Note: the PDK is modified. The flow below ran on IHP SG13G2 with a modified .lib file, in which the cells' delays, pin capacitances and power were randomly rescaled. The results are therefore not those of the original IHP SG13G2. The other PDK files (.lef, .gds, wire RC) are unchanged.

### src/rtl/button_press_bank_pkg.sv
// Shared state encodings and helpers for the debounced push-button bank.
package button_press_bank_pkg;

    localparam int STATE_W = 3;

    typedef enum logic [STATE_W-1:0] {
        BTN_UP      = 3'b000,
        DEBOUNCE_DN = 3'b001,
        BTN_PRESSED = 3'b010,
        WAIT_UP     = 3'b011,
        DEBOUNCE_UP = 3'b100
    } btn_state_t;

    function automatic int max_int(input int a, input int b);
        return (a > b) ? a : b;
    endfunction

endpackage

### src/rtl/button_channel.sv
// One button: 2-flop synchroniser, press/release debounce FSM,
// latched press event and optional auto-repeat while held.
module button_channel
    import button_press_bank_pkg::*;
#(
    parameter int DEBOUNCE_CYCLES = 4,
    parameter int REPEAT_EN       = 0,
    parameter int REPEAT_DELAY    = 8
) (
    input  logic clock,
    input  logic resetN,
    input  logic buttonDown,
    input  logic ackPress,
    output logic wasPressed
);

    localparam int CNT_MAX = max_int(DEBOUNCE_CYCLES, REPEAT_DELAY);
    localparam int CNT_W   = max_int($clog2(CNT_MAX), 1);
    localparam logic [CNT_W-1:0] DB_LAST  = CNT_W'(DEBOUNCE_CYCLES - 1);
    localparam logic [CNT_W-1:0] RPT_LAST = CNT_W'(REPEAT_DELAY - 1);
    localparam logic [CNT_W-1:0] CNT_SAT  = {CNT_W{1'b1}};
    localparam bit REPEAT_ON = (REPEAT_EN != 0);

    logic [1:0]       r_sync;
    btn_state_t       r_state;
    btn_state_t       w_state_nxt;
    logic [CNT_W-1:0] r_cnt;
    logic [CNT_W-1:0] w_cnt_nxt;
    logic             w_s;

    assign w_s = r_sync[1];

    always_ff @(posedge clock or negedge resetN) begin
        if (!resetN) begin
            r_sync  <= '0;
            r_state <= BTN_UP;
            r_cnt   <= '0;
        end else begin
            r_sync  <= {r_sync[0], buttonDown};
            r_state <= w_state_nxt;
            r_cnt   <= w_cnt_nxt;
        end
    end

    always_comb begin
        w_state_nxt = r_state;
        w_cnt_nxt   = r_cnt;
        unique case (r_state)
            BTN_UP: begin
                w_cnt_nxt = '0;
                if (w_s) w_state_nxt = DEBOUNCE_DN;
            end
            DEBOUNCE_DN: begin
                if (!w_s) begin
                    w_state_nxt = BTN_UP;
                    w_cnt_nxt   = '0;
                end else if (r_cnt == DB_LAST) begin
                    w_state_nxt = BTN_PRESSED;
                end else begin
                    w_cnt_nxt = r_cnt + 1'b1;
                end
            end
            // Event stays latched until acked, even if released.
            BTN_PRESSED: begin
                if (ackPress) begin
                    w_state_nxt = WAIT_UP;
                    w_cnt_nxt   = '0;
                end
            end
            WAIT_UP: begin
                if (!w_s) begin
                    w_state_nxt = DEBOUNCE_UP;
                    w_cnt_nxt   = '0;
                end else if (REPEAT_ON && r_cnt == RPT_LAST) begin
                    w_state_nxt = BTN_PRESSED;
                end else if (r_cnt != CNT_SAT) begin
                    w_cnt_nxt = r_cnt + 1'b1;
                end
            end
            DEBOUNCE_UP: begin
                if (w_s) begin
                    w_state_nxt = WAIT_UP;
                    w_cnt_nxt   = '0;
                end else if (r_cnt == DB_LAST) begin
                    w_state_nxt = BTN_UP;
                    w_cnt_nxt   = '0;
                end else begin
                    w_cnt_nxt = r_cnt + 1'b1;
                end
            end
            default: begin
                w_state_nxt = BTN_UP;
                w_cnt_nxt   = '0;
            end
        endcase
    end

    assign wasPressed = (r_state == BTN_PRESSED);

endmodule

### src/rtl/button_press_bank.sv
// Bank of debounced button channels with a lowest-index-wins
// priority encoder over the pending press flags.
module button_press_bank
    import button_press_bank_pkg::*;
#(
    parameter int NUM_BUTTONS     = 4,
    parameter int DEBOUNCE_CYCLES = 4,
    parameter int REPEAT_EN       = 0,
    parameter int REPEAT_DELAY    = 8,
    localparam int IDX_W          = max_int($clog2(NUM_BUTTONS), 1)
) (
    input  logic                   clock,
    input  logic                   resetN,
    input  logic [NUM_BUTTONS-1:0] buttonDown,
    input  logic [NUM_BUTTONS-1:0] ackPress,
    output logic [NUM_BUTTONS-1:0] wasPressed,
    output logic                   anyPressed,
    output logic [IDX_W-1:0]       pressedIndex
);

    logic [IDX_W-1:0] w_idx;

    for (genvar g = 0; g < NUM_BUTTONS; g++) begin : g_ch
        button_channel #(
            .DEBOUNCE_CYCLES(DEBOUNCE_CYCLES),
            .REPEAT_EN      (REPEAT_EN),
            .REPEAT_DELAY   (REPEAT_DELAY)
        ) u_ch (
            .clock     (clock),
            .resetN    (resetN),
            .buttonDown(buttonDown[g]),
            .ackPress  (ackPress[g]),
            .wasPressed(wasPressed[g])
        );
    end

    assign anyPressed = |wasPressed;

    // Scan high to low so the lowest pending index is written last.
    always_comb begin
        w_idx = '0;
        for (int i = NUM_BUTTONS - 1; i >= 0; i--) begin
            if (wasPressed[i]) w_idx = IDX_W'(i);
        end
    end

    assign pressedIndex = w_idx;

endmodule

### config.mk
export PLATFORM = ihp-sg13g2
export DESIGN_NAME = button_press_bank
export DESIGN_NICKNAME = d
export VERILOG_FILES = /design/src/rtl/button_press_bank_pkg.sv /design/src/rtl/button_channel.sv /design/src/rtl/button_press_bank.sv
export SDC_FILE = /design/constraint.sdc
export NUM_CORES = 1
export LEC_CHECK = 0
export BUFFER_PORTS_ARGS = -buffer_cell sg13g2_buf_2
export CAP_MARGIN = 20
export CORE_MARGIN = 24
export CORE_UTILIZATION = 59
export DETAILED_ROUTE_END_ITERATION = 16
export LIB_FILES = /design/modified/sg13g2_stdcell_typ_1p20V_25C.lib
export PLACE_DENSITY = 0.85
export SETUP_SLACK_MARGIN = 0.4
export SLEW_MARGIN = 10
export SYNTH_ARGS = -nofsm -noshare
export SYNTH_HDL_FRONTEND = slang
export SYNTH_SLANG_ARGS = --single-unit
### constraint.sdc
create_clock -name clock -period 1.6 [get_ports clock]
set_input_delay 0.32 -clock clock [delete_from_list [all_inputs] [get_ports clock]]
set_output_delay 0.32 -clock clock [all_outputs]
set_load 0.02 [all_outputs]
### ihp-sg13g2_excerpts/config.mk
# Excerpt of ihp-sg13g2/config.mk
# The design's config.mk overrides what is set with ?=.
export DONT_USE_CELLS += \
sg13g2_lgcp_1 \
sg13g2_sighold \
sg13g2_slgcp_1 \
sg13g2_dfrbp_2
export IO_PLACER_V ?= Metal2
export IO_PLACER_H ?= Metal3
export MIN_ROUTING_LAYER    ?= Metal2
export MAX_ROUTING_LAYER    ?= Metal5
### ihp-sg13g2_excerpts/tech.lef
# Excerpt of ihp-sg13g2/lef/sg13g2_tech.lef
LAYER Metal1
  TYPE ROUTING ;
  DIRECTION HORIZONTAL ;
  PITCH 0.42 ;
  WIDTH 0.16 ;
END Metal1
LAYER Metal2
  TYPE ROUTING ;
  DIRECTION VERTICAL ;
  PITCH 0.48 ;
  WIDTH 0.20 ;
END Metal2
LAYER Metal3
  TYPE ROUTING ;
  DIRECTION HORIZONTAL ;
  PITCH 0.42 ;
  WIDTH 0.20 ;
END Metal3
LAYER Metal4
  TYPE ROUTING ;
  DIRECTION VERTICAL ;
  PITCH 0.48 ;
  WIDTH 0.20 ;
END Metal4
LAYER Metal5
  TYPE ROUTING ;
  DIRECTION HORIZONTAL ;
  PITCH 0.42 ;
  WIDTH 0.20 ;
END Metal5
# Excerpt of ihp-sg13g2/lef/sg13g2_stdcell.lef
SITE CoreSite
  CLASS CORE ;
  SIZE 0.48 BY 3.78 ;
END CoreSite
### ihp-sg13g2_excerpts/setRC.tcl
# Excerpt of ihp-sg13g2/setRC.tcl
# kohm/um and pF/um, for estimates until the routed wires are extracted.
set_layer_rc -layer Metal2 -resistance 2.53519E-03 -capacitance 1.69121E-04
set_layer_rc -layer Metal3 -resistance 1.54329E-03 -capacitance 1.82832E-04
set_layer_rc -layer Metal4 -resistance 6.31424E-04 -capacitance 1.66454E-04
set_layer_rc -layer Metal5 -resistance 6.84051E-04 -capacitance 8.57431E-05
set_wire_rc -signal -resistance 2.07259E-03 -capacitance 1.73072E-04
set_wire_rc -clock -resistance 2.48603E-03 -capacitance 1.44812E-04
### ihp-sg13g2_excerpts/modified/cells.lib
/* Modified .lib (not the original IHP SG13G2 values) */
/* Excerpt of the modified library that the flow read. It holds, for a selection of cell families,
   the type with the most total area after synthesis of run 1. It also covers part of the worst
   setup path after layout of run 1. Some of that path's arcs have their delay table, with only the
   index points near the path's slews and loads. The other tables are samples, cut to their first
   index points. Everything else is left out. */
/* /design/modified/sg13g2_stdcell_typ_1p20V_25C.lib (modified) */
library (sg13g2_stdcell_typ_1p20V_25C) {
  delay_model : table_lookup;
  capacitive_load_unit (1,pf);
  leakage_power_unit : "1pW";
  time_unit : "1ns";
  voltage_unit : "1V";
  nom_voltage : 1.2;
  power_lut_template (POWER_7x7ds1) {
    variable_1 : input_transition_time;
    variable_2 : total_output_net_capacitance;
  }
  lu_table_template (TIMING_DELAY_7x7ds1) {
    variable_1 : input_net_transition;
    variable_2 : total_output_net_capacitance;
  }
  power_lut_template (passive_POWER_7x1ds1) {
    variable_1 : input_transition_time;
  }
  cell (sg13g2_a21o_1) {
    area : 12.7008;
    cell_leakage_power : 129.803;
    pin (X) {
      direction : "output";
      function : "((A1*A2)+B1)";
      timing () {
        related_pin : "A1";
        timing_sense : positive_unate;
        timing_type : combinational;
        cell_rise (TIMING_DELAY_7x7ds1) {
          index_1 ("0.0186, 0.0966");
          index_2 ("0.001, 0.0234");
          values ( \
            "0.110653, 0.2075", \
            "0.159801, 0.256819" \
          );
        }
      }
      internal_power () {
        related_pin : "B1";
        rise_power (POWER_7x7ds1) {
          index_1 ("0.0186, 0.0966, 0.174");
          index_2 ("0.001, 0.0234");
          values ( \
            "0.00908898, 0.00969415", \
            "0.00857121, 0.00908482", \
            "0.00858151, 0.00892356" \
          );
        }
      }
    }
    pin (A1) {
      direction : "input";
      capacitance : 0.00385896;
    }
    pin (A2) {
      direction : "input";
      capacitance : 0.00398642;
    }
    pin (B1) {
      direction : "input";
      capacitance : 0.00373691;
    }
  }
  cell (sg13g2_and3_1) {
    area : 12.7008;
    cell_leakage_power : 146.662;
    pin (X) {
      direction : "output";
      function : "(A*B*C)";
      timing () {
        related_pin : "A";
        timing_sense : positive_unate;
        timing_type : combinational;
        cell_rise (TIMING_DELAY_7x7ds1) {
          index_1 ("0.0186, 0.0966, 0.174");
          index_2 ("0.001, 0.0234, 0.039");
          values ( \
            "0.0854054, 0.157233, 0.198997", \
            "0.115615, 0.187927, 0.229966", \
            "0.137607, 0.211377, 0.253436" \
          );
        }
      }
    }
    pin (A) {
      direction : "input";
      capacitance : 0.00271322;
    }
    pin (B) {
      direction : "input";
      capacitance : 0.00269042;
    }
    pin (C) {
      direction : "input";
      capacitance : 0.00269905;
    }
  }
  cell (sg13g2_buf_1) {
    area : 7.2576;
    cell_leakage_power : 120.246;
    pin (X) {
      direction : "output";
      function : "A";
    }
    pin (A) {
      direction : "input";
      capacitance : 0.00350825;
    }
  }
  cell (sg13g2_buf_2) {
    area : 9.072;
    pin (X) {
      direction : "output";
      function : "A";
      timing () {
        related_pin : "A";
        timing_sense : positive_unate;
        timing_type : combinational;
        cell_rise (TIMING_DELAY_7x7ds1) {
          index_1 ("0.0186, 0.0966");
          index_2 ("0.001, 0.0468");
          values ( \
            "0.0717674, 0.161539", \
            "0.119691, 0.210845" \
          );
        }
      }
    }
    pin (A) {
      direction : "input";
      capacitance : 0.00405985;
    }
  }
  cell (sg13g2_dfrbpq_1) {
    area : 48.9888;
    cell_leakage_power : 581.988;
    pin (Q) {
      direction : "output";
      function : "IQ";
    }
    pin (CLK) {
      direction : "input";
      capacitance : 0.00315744;
      internal_power () {
        rise_power (passive_POWER_7x1ds1) {
          index_1 ("0.0186, 0.0966, 0.174");
          values ( \
            "0.0133666, 0.0128992, 0.0129311" \
          );
        }
      }
    }
    pin (D) {
      direction : "input";
      capacitance : 0.00161837;
    }
    pin (RESET_B) {
      direction : "input";
      capacitance : 0.00579879;
    }
    ff (IQ,IQN) {
      clear : "RESET_B'";
      clocked_on : "CLK";
      next_state : "D";
    }
  }
  cell (sg13g2_dfrbpq_2) {
    area : 50.8032;
    pin (Q) {
      direction : "output";
      function : "IQ";
      timing () {
        related_pin : "CLK";
        timing_sense : non_unate;
        timing_type : rising_edge;
        cell_rise (TIMING_DELAY_7x7ds1) {
          index_1 ("0.0186, 0.0966");
          index_2 ("0.001, 0.0468");
          values ( \
            "0.209349, 0.299056", \
            "0.256285, 0.345981" \
          );
        }
      }
    }
    pin (CLK) {
      direction : "input";
      capacitance : 0.00316813;
    }
    pin (D) {
      direction : "input";
      capacitance : 0.00162254;
    }
    pin (RESET_B) {
      direction : "input";
      capacitance : 0.00584902;
    }
    ff (IQ,IQN) {
      clear : "RESET_B'";
      clocked_on : "CLK";
      next_state : "D";
    }
  }
  cell (sg13g2_inv_1) {
    area : 5.4432;
    cell_leakage_power : 33.3917;
    pin (Y) {
      direction : "output";
      function : "!(A)";
    }
    pin (A) {
      direction : "input";
      capacitance : 0.00346961;
    }
  }
  cell (sg13g2_inv_4) {
    area : 10.8864;
    pin (Y) {
      direction : "output";
      function : "!(A)";
      timing () {
        related_pin : "A";
        timing_sense : negative_unate;
        timing_type : combinational;
        cell_rise (TIMING_DELAY_7x7ds1) {
          index_1 ("0.0186, 0.0966, 0.174, 0.3294");
          index_2 ("0.001, 0.0936");
          values ( \
            "0.0162087, 0.0818773", \
            "0.030134, 0.123019", \
            "0.0368318, 0.15553", \
            "0.0445759, 0.205827" \
          );
        }
      }
    }
    pin (A) {
      direction : "input";
      capacitance : 0.0135775;
    }
  }
  cell (sg13g2_mux2_1) {
    area : 18.144;
    cell_leakage_power : 130.56;
    pin (X) {
      direction : "output";
      function : "(!S*A0)+(S*A1)";
      timing () {
        related_pin : "A0";
        timing_sense : positive_unate;
        timing_type : combinational;
        cell_rise (TIMING_DELAY_7x7ds1) {
          index_1 ("0.0186, 0.0966, 0.174");
          index_2 ("0.001, 0.0234, 0.039");
          values ( \
            "0.114311, 0.216491, 0.280719", \
            "0.165695, 0.268357, 0.332724", \
            "0.200662, 0.304616, 0.36919" \
          );
        }
      }
    }
    pin (A0) {
      direction : "input";
      capacitance : 0.00336447;
    }
    pin (A1) {
      direction : "input";
      capacitance : 0.00349038;
    }
    pin (S) {
      direction : "input";
      capacitance : 0.00611088;
    }
  }
  cell (sg13g2_nand2_2) {
    area : 10.8864;
    pin (Y) {
      direction : "output";
      function : "!(A*B)";
      timing () {
        related_pin : "A";
        timing_sense : negative_unate;
        timing_type : combinational;
        cell_fall (TIMING_DELAY_7x7ds1) {
          index_1 ("0.0966, 0.174");
          index_2 ("0.001, 0.0468, 0.078");
          values ( \
            "0.0613169, 0.214055, 0.298861", \
            "0.0761788, 0.259362, 0.34937" \
          );
        }
      }
    }
    pin (A) {
      direction : "input";
      capacitance : 0.00603895;
    }
    pin (B) {
      direction : "input";
      capacitance : 0.00617018;
    }
  }
  cell (sg13g2_nand2b_1) {
    area : 9.072;
    cell_leakage_power : 72.0261;
    pin (Y) {
      direction : "output";
      function : "!(!A_N*B)";
    }
    pin (A_N) {
      direction : "input";
      capacitance : 0.00242155;
    }
    pin (B) {
      direction : "input";
      capacitance : 0.0032674;
    }
  }
  cell (sg13g2_nor2_1) {
    area : 7.2576;
    cell_leakage_power : 46.4372;
    pin (Y) {
      direction : "output";
      function : "!(A+B)";
    }
    pin (A) {
      direction : "input";
      capacitance : 0.00319271;
    }
    pin (B) {
      direction : "input";
      capacitance : 0.00306501;
    }
  }
  cell (sg13g2_nor2_2) {
    area : 10.8864;
    pin (Y) {
      direction : "output";
      function : "!(A+B)";
      timing () {
        related_pin : "B";
        timing_sense : negative_unate;
        timing_type : combinational;
        cell_rise (TIMING_DELAY_7x7ds1) {
          index_1 ("0.0186, 0.0966");
          index_2 ("0.001, 0.0234");
          values ( \
            "0.048455, 0.154935", \
            "0.0804724, 0.207858" \
          );
        }
      }
    }
    pin (A) {
      direction : "input";
      capacitance : 0.00609349;
    }
    pin (B) {
      direction : "input";
      capacitance : 0.00588454;
    }
  }
  cell (sg13g2_o21ai_1) {
    area : 9.072;
    cell_leakage_power : 73.4512;
    pin (Y) {
      direction : "output";
      function : "!((A1+A2)*B1)";
      timing () {
        related_pin : "A1";
        timing_sense : negative_unate;
        timing_type : combinational;
        cell_rise (TIMING_DELAY_7x7ds1) {
          index_1 ("0.0186, 0.0966");
          index_2 ("0.001, 0.0234, 0.039");
          values ( \
            "0.0721888, 0.241517, 0.357463", \
            "0.102976, 0.276515, 0.392766" \
          );
        }
      }
      internal_power () {
        related_pin : "B1";
        rise_power (POWER_7x7ds1) {
          index_1 ("0.0186, 0.0966, 0.174");
          index_2 ("0.001, 0.0234, 0.039");
          values ( \
            "0.00281361, 0.00366683, 0.00365417", \
            "0.00255881, 0.0032747, 0.00333945", \
            "0.00280515, 0.00303438, 0.00326091" \
          );
        }
      }
    }
    pin (A1) {
      direction : "input";
      capacitance : 0.00374242;
    }
    pin (A2) {
      direction : "input";
      capacitance : 0.00370807;
    }
    pin (B1) {
      direction : "input";
      capacitance : 0.00356269;
    }
  }
  cell (sg13g2_or2_1) {
    area : 9.072;
    cell_leakage_power : 85.0223;
    pin (X) {
      direction : "output";
      function : "(A+B)";
      timing () {
        related_pin : "A";
        timing_sense : positive_unate;
        timing_type : combinational;
        cell_rise (TIMING_DELAY_7x7ds1) {
          index_1 ("0.0186, 0.0966, 0.174");
          index_2 ("0.001, 0.0234");
          values ( \
            "0.0648217, 0.140692", \
            "0.10756, 0.184032", \
            "0.135122, 0.212594" \
          );
        }
      }
    }
    pin (A) {
      direction : "input";
      capacitance : 0.00350563;
    }
    pin (B) {
      direction : "input";
      capacitance : 0.00326191;
    }
  }
  cell (sg13g2_xnor2_1) {
    area : 14.5152;
    cell_leakage_power : 194.767;
    pin (Y) {
      direction : "output";
      function : "!(A^B)";
      timing () {
        related_pin : "A";
        timing_sense : non_unate;
        timing_type : combinational;
        cell_rise (TIMING_DELAY_7x7ds1) {
          index_1 ("0.0186, 0.0966, 0.174");
          index_2 ("0.001, 0.0234");
          values ( \
            "0.0571159, 0.195736", \
            "0.0860347, 0.229512", \
            "0.104, 0.258685" \
          );
        }
      }
    }
    pin (A) {
      direction : "input";
      capacitance : 0.0075332;
    }
    pin (B) {
      direction : "input";
      capacitance : 0.00681834;
    }
  }
}
Results with the modified .lib:
Cells and area after synthesis of run 1, for the excerpt's cell types
{ "synth_cell_usage": {"columns": ["cell", "n", "total_area_um2"], "rows": [
  ["dfrbpq_1", 32, 1567.6],
  ["o21ai_1", 16, 145.2],
  ["a21o_1", 10, 127.0],
  ["nand2b_1", 14, 127.0],
  ["nor2_1", 15, 108.9],
  ["inv_1", 13, 70.8],
  ["or2_1", 5, 45.4],
  ["and3_1", 3, 38.1],
  ["buf_1", 4, 29.0],
  ["xnor2_1", 2, 29.0],
  ["nor2_2", 2, 21.8],
  ["mux2_1", 1, 18.1],
  ["other types (18)", 88, 899.6],
  ["total", 205, 3227.5]
]} }

Cell delays on the worst setup path of the routed design of run 1
With extracted wires. A load is pins plus wire; the timer also models wire resistance, so a delay can differ from the table's value at that load.
{ "layout_launch": {"path_kind": "register to output", "launch_clock_arrival_ns": 0.3261} }
{ "layout_arcs": {"columns": ["cell", "pins", "edge_in_out", "wire_delay_in_ns", "input_transition_ns", "fanout", "load_pF", "cell_delay_ns", "out_arrival_ns"], "rows": [
  ["dfrbpq_2", "CLK->Q", "rise->rise", 0.0000, 0.0560, 2, 0.0221, 0.2731, 0.5992],
  ["nor2b_2", "B_N->Y", "rise->rise", 0.0002, 0.0710, 2, 0.0147, 0.2255, 0.8249],
  ["nand2_2", "A->Y", "rise->fall", 0.0002, 0.1336, 2, 0.0283, 0.1678, 0.9929],
  ["inv_4", "A->Y", "fall->rise", 0.0006, 0.1405, 3, 0.0320, 0.0697, 1.0631],
  ["nor2_2", "B->Y", "rise->fall", 0.0003, 0.0569, 2, 0.0113, 0.0725, 1.1359],
  ["nor2_2", "B->Y", "fall->rise", 0.0001, 0.0934, 1, 0.0048, 0.1004, 1.2364],
  ["buf_2", "A->X", "rise->rise", 0.0000, 0.0789, 1, 0.0241, 0.1545, 1.3910]
]} }
{ "layout_capture": {"arrival_ns": 1.3914, "t_required_ns": 1.2800, "path_slack_ns": -0.1114} }

Results with the modified .lib:
==> results of run 1 <==
-- worst register-to-register path: stages, from the launching register on --
cell      delay, ns
dfrbpq_2       0.26
buf_1          0.14
buf_8          0.14
nor2b_2        0.18
a22oi_1        0.19
nor2_2         0.16
a21o_1         0.19
-- cells by family after synthesis --
family,count (synthesis),synth area share [%]
buffers and inverters,17,3.09
AOI/OAI and AO/OA,49,15.7
xor gates and xnor gates,3,1.35
muxes,1,0.562
and+or+nand+nor,103,30.7
DFF,32,48.6
-- area by class of cell --
| cell class | instances | area, sq um | share of cell area [%] |
|---|---|---|---|
| repair buffers | 62 | 561 | 13.7 |
| clock inverters | 7 | 38.1 | 0.932 |
| flip-flops and latches | 32 | 1600 | 39.1 |
| multi-input cells | 156 | 1680 | 41.1 |
| inverters | 13 | 76.2 | 1.86 |
| clock buffers | 9 | 131 | 3.20 |
-- flip-flops by register name, indices dropped and copies added (netlist names) --
signal             cells
g_ch.u_ch.r_state     12
g_ch.u_ch.r_sync       8
g_ch.u_ch.r_cnt       12
-- worst min-delay path by stage --
stage,end,slack [ns]
final,g_ch[2].u_ch.r_sync[0],0.10
after global routing,g_ch[1].u_ch.r_sync[0],0.07
after CTS,g_ch[2].u_ch.r_sync[0],0.09
after detailed placement,g_ch[2].u_ch.r_sync[1],0.24
after global placement,g_ch[0].u_ch.r_sync[1],0.23
after floorplan,g_ch[0].u_ch.r_sync[1],0.23
-- Yosys cell counts (8+ instances only) --
cell / instances
dfrbpq_1: 32
nand2_1: 16
o21ai_1: 16
nor2_1: 15
nand2b_1: 14
inv_1: 13
a21oi_1: 12
a21o_1: 10
a22oi_1: 9
nand3_1: 8
nand3b_1: 8
nor3_1: 8
-- stage by stage --
stage,instances,setup slack [ns]
floorplan,205,0.315
global placement,225,0.195
detailed placement,225,0.143
CTS,265,-0.0524
global route,279,-0.210
finish,279,-0.111
-- metal layers --
metal,global-route usage [%],wire [microns]
Metal5,0,3
Metal4,0.873,809
Metal3,9.04,2630
Metal2,18.5,3820
-- timing repair --
item,in CTS,in global routing
hold buffers,0,0
pin swaps,19,23
gates resized for setup,26,24
endpoints found under the setup margin,22,28
setup buffers,24,14
-- power by group through the flow --
stage / combinational, W / clock, W / sequential (W)
global route: 0.00108 / 0.000509 / 0.00174
CTS: 0.000879 / 0.000468 / 0.00171
detailed placement: 0.000733 / 0 / 0.00174
global placement: 0.000704 / 0 / 0.00172
floorplan: 0.000552 / 0 / 0.00171
finish: 0.00101 / 0.000466 / 0.00173
==> summary.md, run 1 <==
| Metric | Value |
|---|---|
| Final worst-path cycle share | `107%` |
| Placer Congestion | `0.500` |
| Sequential share of the synthesized area | `48.6%` |
| Die Span Y | `122 microns` |
| ANT nets after route | `0` |
| Clk_skew | `0.00929 ns` |
| Final Cell Area | `4090 sq um` |
| Worst-Margin Slew | `0.359 ns` |
| Hold_ws | `0.101 ns` |
| Crit path depth | `6` |
| I/O pin count | `17` |
| First-pass GRT wire length | `11000 microns` |
| Layout cell share with drive strength beyond 1 | `32.6%` |
| Tap Count | `0` |
| Hpwl dp | `4280 microns` |
| Crit path buffers/inverters | `2` |
| Critical path, cell by cell | `nor2b_2 > nand2_2 > inv_4 > nor2_2 > nor2_2 > buf_2` |
| Sink Count | `32` |
| # port buffers | `16` |
| Reg clk slew, reported paths | `0.06 ns` |
| Total CTS buffers | `9` |
| Clk pwr share | `14.5%` |
| Largest net degree at the start of global routing | `9` |
| Slowest-stage cell, CP | `dfrbpq_2` |
| Area grow syn2layout | `26.6%` |
| Drt total wl | `7260 microns` |
| Final TNS setup | `-0.305 ns` |
| Max FO, Critical Path | `3` |
| Antenna violations before repair | `0` |
| Pwr dens | `784 nW/um^2` |
| CP most frequent cell | `nor2_2` |
| Max cap viols | `0` |
| Number of global-route vias before repair | `1769` |
| Cell variety after synth | `30` |
| Number of iterations in the first detailed-routing pass | `4` |
| Hold path start | `buttonDown[2]` |
| Clock root buffer master | `buf_4` |
| Tot Pwr | `0.00320 W` |
| Seq cells post-synth | `32` |
| Cell depth of the worst flop-to-flop path | `6` |
| Final core occ | `81.3%` |
| Most frequent cells in the layout | `33 x buf_1, 25 x buf_2, 19 x inv_1` |
| Run status | `complete, but fails checks` |
| Reg-to-reg slack, setup | `0.21 ns` |
| Drt drc | `0` |
| Die Area | `14900 sq um` |
| Min cycle time layout | `1.71 ns` |
| Critical Path RT | `1.28 ns` |
| Crit path launch | `g_ch[2].u_ch.r_state[1]` |
| CTS tree | `built` |
| Skew-Pair Late Insertion Delay | `0.33 ns` |
| Maximum VDD drop | `7070 uV` |
| Crit path largest cell delay | `0.27 ns` |
| Post-synth top area share | `48.6%` |
| Reg-to-Reg End | `g_ch[3].u_ch.r_cnt[1]` |
| WL/cell | `26.0 microns` |
| Crit Path Category | `flop to primary output` |
| Fmax | `584 MHz` |
| Failing checks | `setup timing` |
| Static Leak | `85.2 nW` |
| Final Hold Vio Count | `0` |
| CP Launch Type | `flop` |
| Initial core utilization | `64.2%` |
| Sw frac | `28.0%` |
| Critical Path Sink | `pressedIndex[1]` |
| Yosys Warn Count | `1` |
| Worst Hold Class | `input pin to flop` |
| Placed inst area | `3440 sq um` |
| RSZ-0062 raised after global routing | `true` |
| Internal power | `0.00231 W` |
| Total Routing Usage GR | `6.77%` |
| Placeable Area | `5030 sq um` |
| Final setup viols | `3` |
| Comb power frac | `31.6%` |
| Cell count after synthesis | `205` |
| Syn Area/Cell | `15.7 sq um` |
| Layout fillers | `178` |
| Cell Area, Synth | `3230 sq um` |
| Nets | `284` |
| Area contributors post-synth | `dfrbpq_1 49%, o21ai_1 4.5%, a21o_1 3.9%` |
| Via count | `1909` |
| GRT overflow | `0` |
| Via density | `6.84` |
| Commonest register cell after synthesis | `dfrbpq_1` |
| Row cnt | `18` |
| Fin. max-slew vios | `0` |
| Commonest non-fill, non-tap cell in the layout | `buf_1` |
| Type of element capturing the critical path | `primary output` |
| Relative slew slack | `85.7%` |
| Worst path arrival time | `1.39 ns` |
| Yosys top cell by area | `dfrbpq_1` |
| Setup WS post-layout | `-0.111 ns` |
| Delay-heaviest family, CP | `simple AND/OR/NAND/NOR gates` |
| Sw power | `0.000896 W` |
| Clock Tree Buf Depth | `2` |
| Net Count, Synth | `215` |
| Worst r2r src | `g_ch[3].u_ch.r_state[1]` |
| 1st-iter DRT viols | `184` |
| CTS H-Tree Depth | `3` |
| Die W | `122 microns` |
| Max-fanout violation count | `0` |
| Depth of the worst hold-timing path | `1` |
| Ant diodes | `0` |
| Flop pwr share | `53.9%` |
No activity file was read; power rests on OpenSTA's default activity.
==> run 2: changes to the inputs <==
Settings changed: CTS_CLUSTER_DIAMETER set to 120, REMOVE_ABC_BUFFERS set to 1.
Results with the modified .lib:
==> summary.md, run 2 (synthesized netlist as in run 1, its figures left out) <==
| Metric | Value |
|---|---|
| Run status | `complete, but fails checks` |
| Failing checks | `setup timing` |
| Crit path largest cell delay | `0.25 ns (-0.02 ns)` |
| Layout cell share with drive strength beyond 1 | `32.2% (-0.38 points)` |
| Final Non-Filler Cells | `273 (-2.2%)` |
| Hold path start | `buttonDown[2]` |
| Reg clk slew, reported paths | `0.05 ns (about the same)` |
| Die Area | `14900 sq um (unchanged)` |
| CTS tree | `built` |
| Largest net degree at the start of global routing | `9 (unchanged)` |
| Via density | `6.83 (-0.21%)` |
| Critical Path RT | `1.28 ns (about the same)` |
| Critical path, cell by cell | `nor2b_2 > nand2_2 > inv_4 > nor2_2 > nor2_2 > buf_2` |
| Min cycle time layout | `1.66 ns (-0.0475 ns)` |
| Worst-Margin Slew | `0.344 ns (-0.0155 ns)` |
| Static Leak | `89.5 nW (+5.1%)` |
| Top flop regs | `g_ch.u_ch.r_cnt x12, g_ch.u_ch.r_state x12, g_ch.u_ch.r_sync x8` |
| Relative slew slack | `86.3% (+0.62 points)` |
| Drt drc | `0 (unchanged)` |
| Number of global-route vias before repair | `1630 (-7.9%)` |
| Tap Count | `0 (unchanged)` |
| DP Cell Count | `228 (+1.3%)` |
| Ant diodes | `0 (unchanged)` |
| WL/cell | `25.0 microns (-4.1%)` |
| Area grow syn2layout | `26.8%` |
| Tot Pwr | `0.00321 W (+0.33%)` |
| First-pass GRT wire length | `9750 microns (-11%)` |
| Placed inst area | `3420 sq um (-0.47%)` |
| Die Span Y | `122 microns (unchanged)` |
| RSZ-0062 raised after global routing | `true` |
| Commonest non-fill, non-tap cell in the layout | `buf_1` |
| Worst Hold Class | `input pin to flop` |
| Slowest-stage cell, CP | `dfrbpq_2` |
| Via count | `1864 (-2.4%)` |
| Hpwl dp | `4230 microns (-1.2%)` |
| CP Launch Type | `flop` |
| Clk_skew | `0.00544 ns (-0.00385 ns)` |
| Nets | `285 (+0.35%)` |
| Final worst-path cycle share | `104% (-3.0 points)` |
| Maximum VDD drop | `5750 uV (-19%)` |
| Fin. max-slew vios | `0 (unchanged)` |
| Row cnt | `18 (unchanged)` |
| Fmax | `601 MHz (+2.9%)` |
| Most frequent cells in the layout | `34 x buf_1, 21 x buf_2, 17 x dfrbpq_2` |
| Clock root buffer master | `buf_4` |
| Total CTS buffers | `9 (unchanged)` |
| CTS H-Tree Depth | `3 (unchanged)` |
| Skew-Pair Late Insertion Delay | `0.33 ns (about the same)` |
| Final setup viols | `5 (+2)` |
| Crit Path Category | `flop to primary output` |
| Max cap viols | `0 (unchanged)` |
| GRT overflow | `0 (unchanged)` |
| Type of element capturing the critical path | `primary output` |
| Crit path launch | `g_ch[2].u_ch.r_state[1]` |
| Die W | `122 microns (unchanged)` |
| I/O pin count | `17 (unchanged)` |
| Worst path arrival time | `1.34 ns (-0.05 ns)` |
| Final Cell Area | `4090 sq um (+0.13%)` |
| Hold Buf Count CTS | `0 (unchanged)` |
| Worst r2r src | `g_ch[3].u_ch.r_state[1]` |
| Antenna violations before repair | `0 (unchanged)` |
| ANT nets after route | `0 (unchanged)` |
| Setup WS post-layout | `-0.0639 ns (+0.0475 ns)` |
| Drt total wl | `6820 microns (-6.2%)` |
| Pwr dens | `785 nW/um^2 (+0.20%)` |
| Final Hold Vio Count | `0 (unchanged)` |
| Hold_ws | `0.102 ns (+0.00141 ns)` |
| Max FO, Critical Path | `2 (-1)` |
| Max-fanout violation count | `0 (unchanged)` |
| Sink Count | `32 (unchanged)` |
| 1st-iter DRT viols | `207 (+13%)` |
| Placer Congestion | `0.462 (-7.6%)` |
| CP most frequent cell | `nor2_2` |
| # port buffers | `16 (unchanged)` |
| Total Routing Usage GR | `5.97% (-0.81 points)` |
| Initial core utilization | `64.2% (unchanged)` |
| Pre-CTS setup slack | `0.0841 ns (-0.0593 ns)` |
| Placeable Area | `5030 sq um (unchanged)` |
| Number of iterations in the first detailed-routing pass | `4 (unchanged)` |
| Clock Tree Buf Depth | `2 (unchanged)` |
## run 2: changes by cell type in the layout (fill, tap and decap cells not counted), sizes merged
cell	change
inv	-7
buf	+1
## run 2: layer usage
metal | track usage (%) | up-vias | share of wire [%] | wire length, microns
Metal2 | 17.0 | 891 | 55 | 3780
Metal1 | - | 884 | - | -
Metal3 | 7.71 | 89 | 38 | 2570
Metal5 | 0 | - | 0 | 0
Metal4 | 0.388 | 0 | 6.8 | 466
## run 2: per-stage QoR
step	utilization, %	TNS (ns)
2_1_floorplan	-	-0.0670
3_3_place_gp	68.1	0
3_5_place_dp	68.1	0
4_1_cts	76.4	-0.0371
5_1_grt	81.4	-0.562
6_report	81.4	-0.176
## run 2: timing repair
item / CTS / global route
pin swaps: 20 / 27
setup buffers: 23 / 13
gates resized for setup: 34 / 30
gates cloned: 0 / 0
hold endpoints to repair: 0 / 0
endpoints found under the setup margin: 21 / 28
## run 2: worst max-delay path, delay by kind of cell (launching register included)
kind                   cells  cell delay [ns]
buffers and inverters      2             0.22
flip-flops                 1             0.25
AND/OR/NAND/NOR            4             0.55
## run 2: path summary, 6_finish.rpt
| path | to | slack (ns) | cells past startpoint |
|---|---|---|---|
| hold / removal | g_ch[2].u_ch.r_sync[0] | 0.10 | 1 |
| min in group asynchronous | g_ch[3].u_ch.r_state[2] | 0.31 | 1 |
| max in group asynchronous | g_ch[0].u_ch.r_cnt[2] | 0.83 | 2 |
| setup reg to reg | g_ch[3].u_ch.r_cnt[1] | -0.01 | 8 |
| hold reg to reg | g_ch[1].u_ch.r_sync[1] | 0.26 | 0 |
| setup / recovery | pressedIndex[1] | -0.06 | 6 |
## run 2: power breakdown
group | internal [W] | switching (W)
sequential | 0.00158 | 0.000146
clock | 0.000221 | 0.000208
combinational | 0.000542 | 0.000519
## run 2: final cells by class
| cell class | instances | area (sq um) |
|---|---|---|
| Clock buffer | 9 | 131 |
| Fill cell | 164 | 936 |
| Inverter | 13 | 78.0 |
| Multi-Input combinational cell | 156 | 1670 |
| Sequential cell | 32 | 1600 |
| Timing Repair Buffer | 63 | 617 |
==> run 3: changes to the inputs <==
Settings changed: BUFFER_PORTS_ARGS -buffer_cell sg13g2_buf_2 to unset, CORE_UTILIZATION 59 to 61, DONT_BUFFER_PORTS set to 1, PLACE_DENSITY 0.85 to 0.84.
Results with the modified .lib:
==> summary.md, run 3 (synthesized netlist as in run 1, its figures left out) <==
| Metric | Value |
|---|---|
| Run status | `complete, but fails checks` |
| Failing checks | `setup timing` |
| Setup WS post-layout | `-0.139 ns (-0.0755 ns)` |
| Drt total wl | `7540 microns (+11%)` |
| Clock Tree Buf Depth | `2 (unchanged)` |
| Max cap viols | `0 (unchanged)` |
| Worst r2r src | `g_ch[2].u_ch.r_state[1]` |
| Die Span Y | `121 microns (-1.0%)` |
| Die W | `121 microns (-1.0%)` |
| Static Leak | `85.2 nW (-4.8%)` |
| WL/cell | `29.1 microns (+17%)` |
| Crit Path Category | `flop to primary output` |
| Number of global-route vias before repair | `1675 (+2.8%)` |
| Placeable Area | `4930 sq um (-1.9%)` |
| Worst path arrival time | `1.42 ns (+0.08 ns)` |
| Clk_skew | `0.00935 ns (+0.00391 ns)` |
| Die Area | `14600 sq um (-2.0%)` |
| Area grow syn2layout | `25.8%` |
| RSZ-0062 raised after global routing | `true` |
| Reg clk slew, reported paths | `0.06 ns (about the same)` |
| Tap Count | `0 (unchanged)` |
| First-pass GRT wire length | `10700 microns (+9.3%)` |
| CTS tree | `built` |
| Antenna violations before repair | `0 (unchanged)` |
| Slowest-stage cell, CP | `dfrbpq_2` |
| Ant diodes | `0 (unchanged)` |
| Maximum VDD drop | `7270 uV (+27%)` |
| Placer Congestion | `0.465 (+0.65%)` |
| ANT nets after route | `0 (unchanged)` |
| Fin. max-slew vios | `0 (unchanged)` |
| DP Cell Count | `212 (-7.0%)` |
| Hold_ws | `0.110 ns (+0.00757 ns)` |
| Drt drc | `0 (unchanged)` |
| Number of iterations in the first detailed-routing pass | `5 (+1)` |
| Final TNS setup | `-0.307 ns (-0.131 ns)` |
| CP Launch Type | `flop` |
| I/O pin count | `17 (unchanged)` |
| Final worst-path cycle share | `109% (+4.7 points)` |
| Crit path buffers/inverters | `1 (-1)` |
| Reg-to-Reg End | `g_ch[2].u_ch.r_cnt[0]` |
| Clock root buffer master | `buf_4` |
| Delay-heaviest family, CP | `simple AND/OR/NAND/NOR gates` |
| Nets | `271 (-4.9%)` |
| Placed inst area | `3280 sq um (-4.1%)` |
| GRT overflow | `0 (unchanged)` |
| Final setup viols | `3 (-2)` |
| Pwr dens | `807 nW/um^2 (+2.7%)` |
| Total Routing Usage GR | `6.74% (+0.77 points)` |
| Top flop regs | `g_ch.u_ch.r_cnt x12, g_ch.u_ch.r_state x12, g_ch.u_ch.r_sync x8` |
| Most frequent cells in the layout | `24 x buf_1, 16 x o21ai_1, 16 x dfrbpq_1, 16 x dfrbpq_2, 13 x nand2b_1` |
| Total CTS buffers | `9 (unchanged)` |
| Hpwl dp | `4090 microns (-3.3%)` |
| Max-fanout violation count | `0 (unchanged)` |
| Commonest non-fill, non-tap cell in the layout | `buf_1` |
| 1st-iter DRT viols | `244 (+18%)` |
| Reg-to-reg slack, setup | `0.15 ns (+0.16 ns)` |
| CTS H-Tree Depth | `3 (unchanged)` |
| Worst Hold Class | `input pin to asynchronous set/reset pin` |
| # port buffers | `0 (-16)` |
| Skew-Pair Late Insertion Delay | `0.33 ns (about the same)` |
| Fmax | `575 MHz (-4.3%)` |
| Min cycle time layout | `1.74 ns (+0.0755 ns)` |
| Type of element capturing the critical path | `primary output` |
| Max FO, Critical Path | `2 (unchanged)` |
| Via density | `7.27 (+6.5%)` |
| Cell depth of the worst flop-to-flop path | `7 (-1)` |
| Row cnt | `18 (unchanged)` |
| Largest net degree at the start of global routing | `33 (+24)` |
| Worst-Margin Slew | `0.305 ns (-0.0390 ns)` |
| Critical path, cell by cell | `nor2b_2 > nand2_2 > a21oi_2 > nor2_2 > buf_2` |
| Crit path largest cell delay | `0.26 ns (about the same)` |
| Initial core utilization | `65.5% (+1.3 points)` |
| Sink Count | `32 (unchanged)` |
| Relative slew slack | `87.9% (+1.6 points)` |
| Critical Path RT | `1.28 ns (about the same)` |
| Final Non-Filler Cells | `259 (-5.1%)` |
| Layout cell share with drive strength beyond 1 | `32.8% (+0.58 points)` |
| Layout fillers | `163 (-0.61%)` |
| Final Hold Vio Count | `0 (unchanged)` |
| Via count | `1884 (+1.1%)` |
| Final Cell Area | `4060 sq um (-0.80%)` |
run 3: what timing repair did:
action                                  4_1_cts  5_1_grt
resized for setup                            48       29
setup buffers                                25        9
hold buffers                                  0        4
endpoints found under the hold margin         0        4
endpoints found under the setup margin       20       30
pin swaps                                    22       19
run 3: layout make-up:
| type | instances | area, sq um | share of cell area (%) |
|---|---|---|---|
| inverters | 13 | 78.0 | 1.92 |
| clock buffers | 9 | 131 | 3.22 |
| repair buffers | 49 | 561 | 13.8 |
| flip-flops and latches | 32 | 1600 | 39.3 |
| multi-input cells | 156 | 1690 | 41.7 |
run 3: worst register-to-register path: stages (launching register included):
cell and delay, ns:
dfrbpq_2 0.25, buf_1 0.10, buf_2 0.11, buf_8 0.11
buf_1 0.11, nor4_2 0.28, nor2_2 0.16, a21oi_1 0.15
run 3: worst max path at each step:
stage | start | endpoint | slack (ns) | cells after the start
floorplan | g_ch[3].u_ch.r_state[1] | pressedIndex[1] | -0.04 | 4
global placement | g_ch[1].u_ch.r_state[1] | pressedIndex[0] | 0.19 | 5
detailed placement | g_ch[3].u_ch.r_state[2] | pressedIndex[0] | -0.02 | 5
CTS | g_ch[3].u_ch.r_state[2] | pressedIndex[0] | -0.1 | 5
global route | g_ch[2].u_ch.r_state[1] | pressedIndex[0] | -0.22 | 5
finish | g_ch[2].u_ch.r_state[1] | pressedIndex[0] | -0.14 | 5
run 3: per-layer routing:
layer | GRT usage, % | up-vias | part of all wire [%] | wire (microns)
Metal1 | - | 854 | - | -
Metal2 | 19.0 | 862 | 51 | 3870
Metal3 | 8.27 | 160 | 36 | 2700
Metal4 | 1.14 | 8 | 12 | 918
Metal5 | 0 | - | 0.74 | 56
run 3: report_power, final:
group | internal, W | switching (W)
Combinational | 0.000561 | 0.000539
Sequential | 0.00158 | 0.000157
Clock | 0.000221 | 0.000219
Total | 0.00236 | 0.000914
run 3: stage by stage:
step | power [W] | setup slack, ns | util (%)
4_1_cts | 0.00302 | -0.0979 | 76.7
2_1_floorplan | 0.00221 | -0.0400 | -
3_3_place_gp | 0.00235 | 0.188 | 66.6
6_report | 0.00327 | -0.139 | 82.3
5_1_grt | 0.00340 | -0.224 | 82.3
3_5_place_dp | 0.00239 | -0.0223 | 66.6
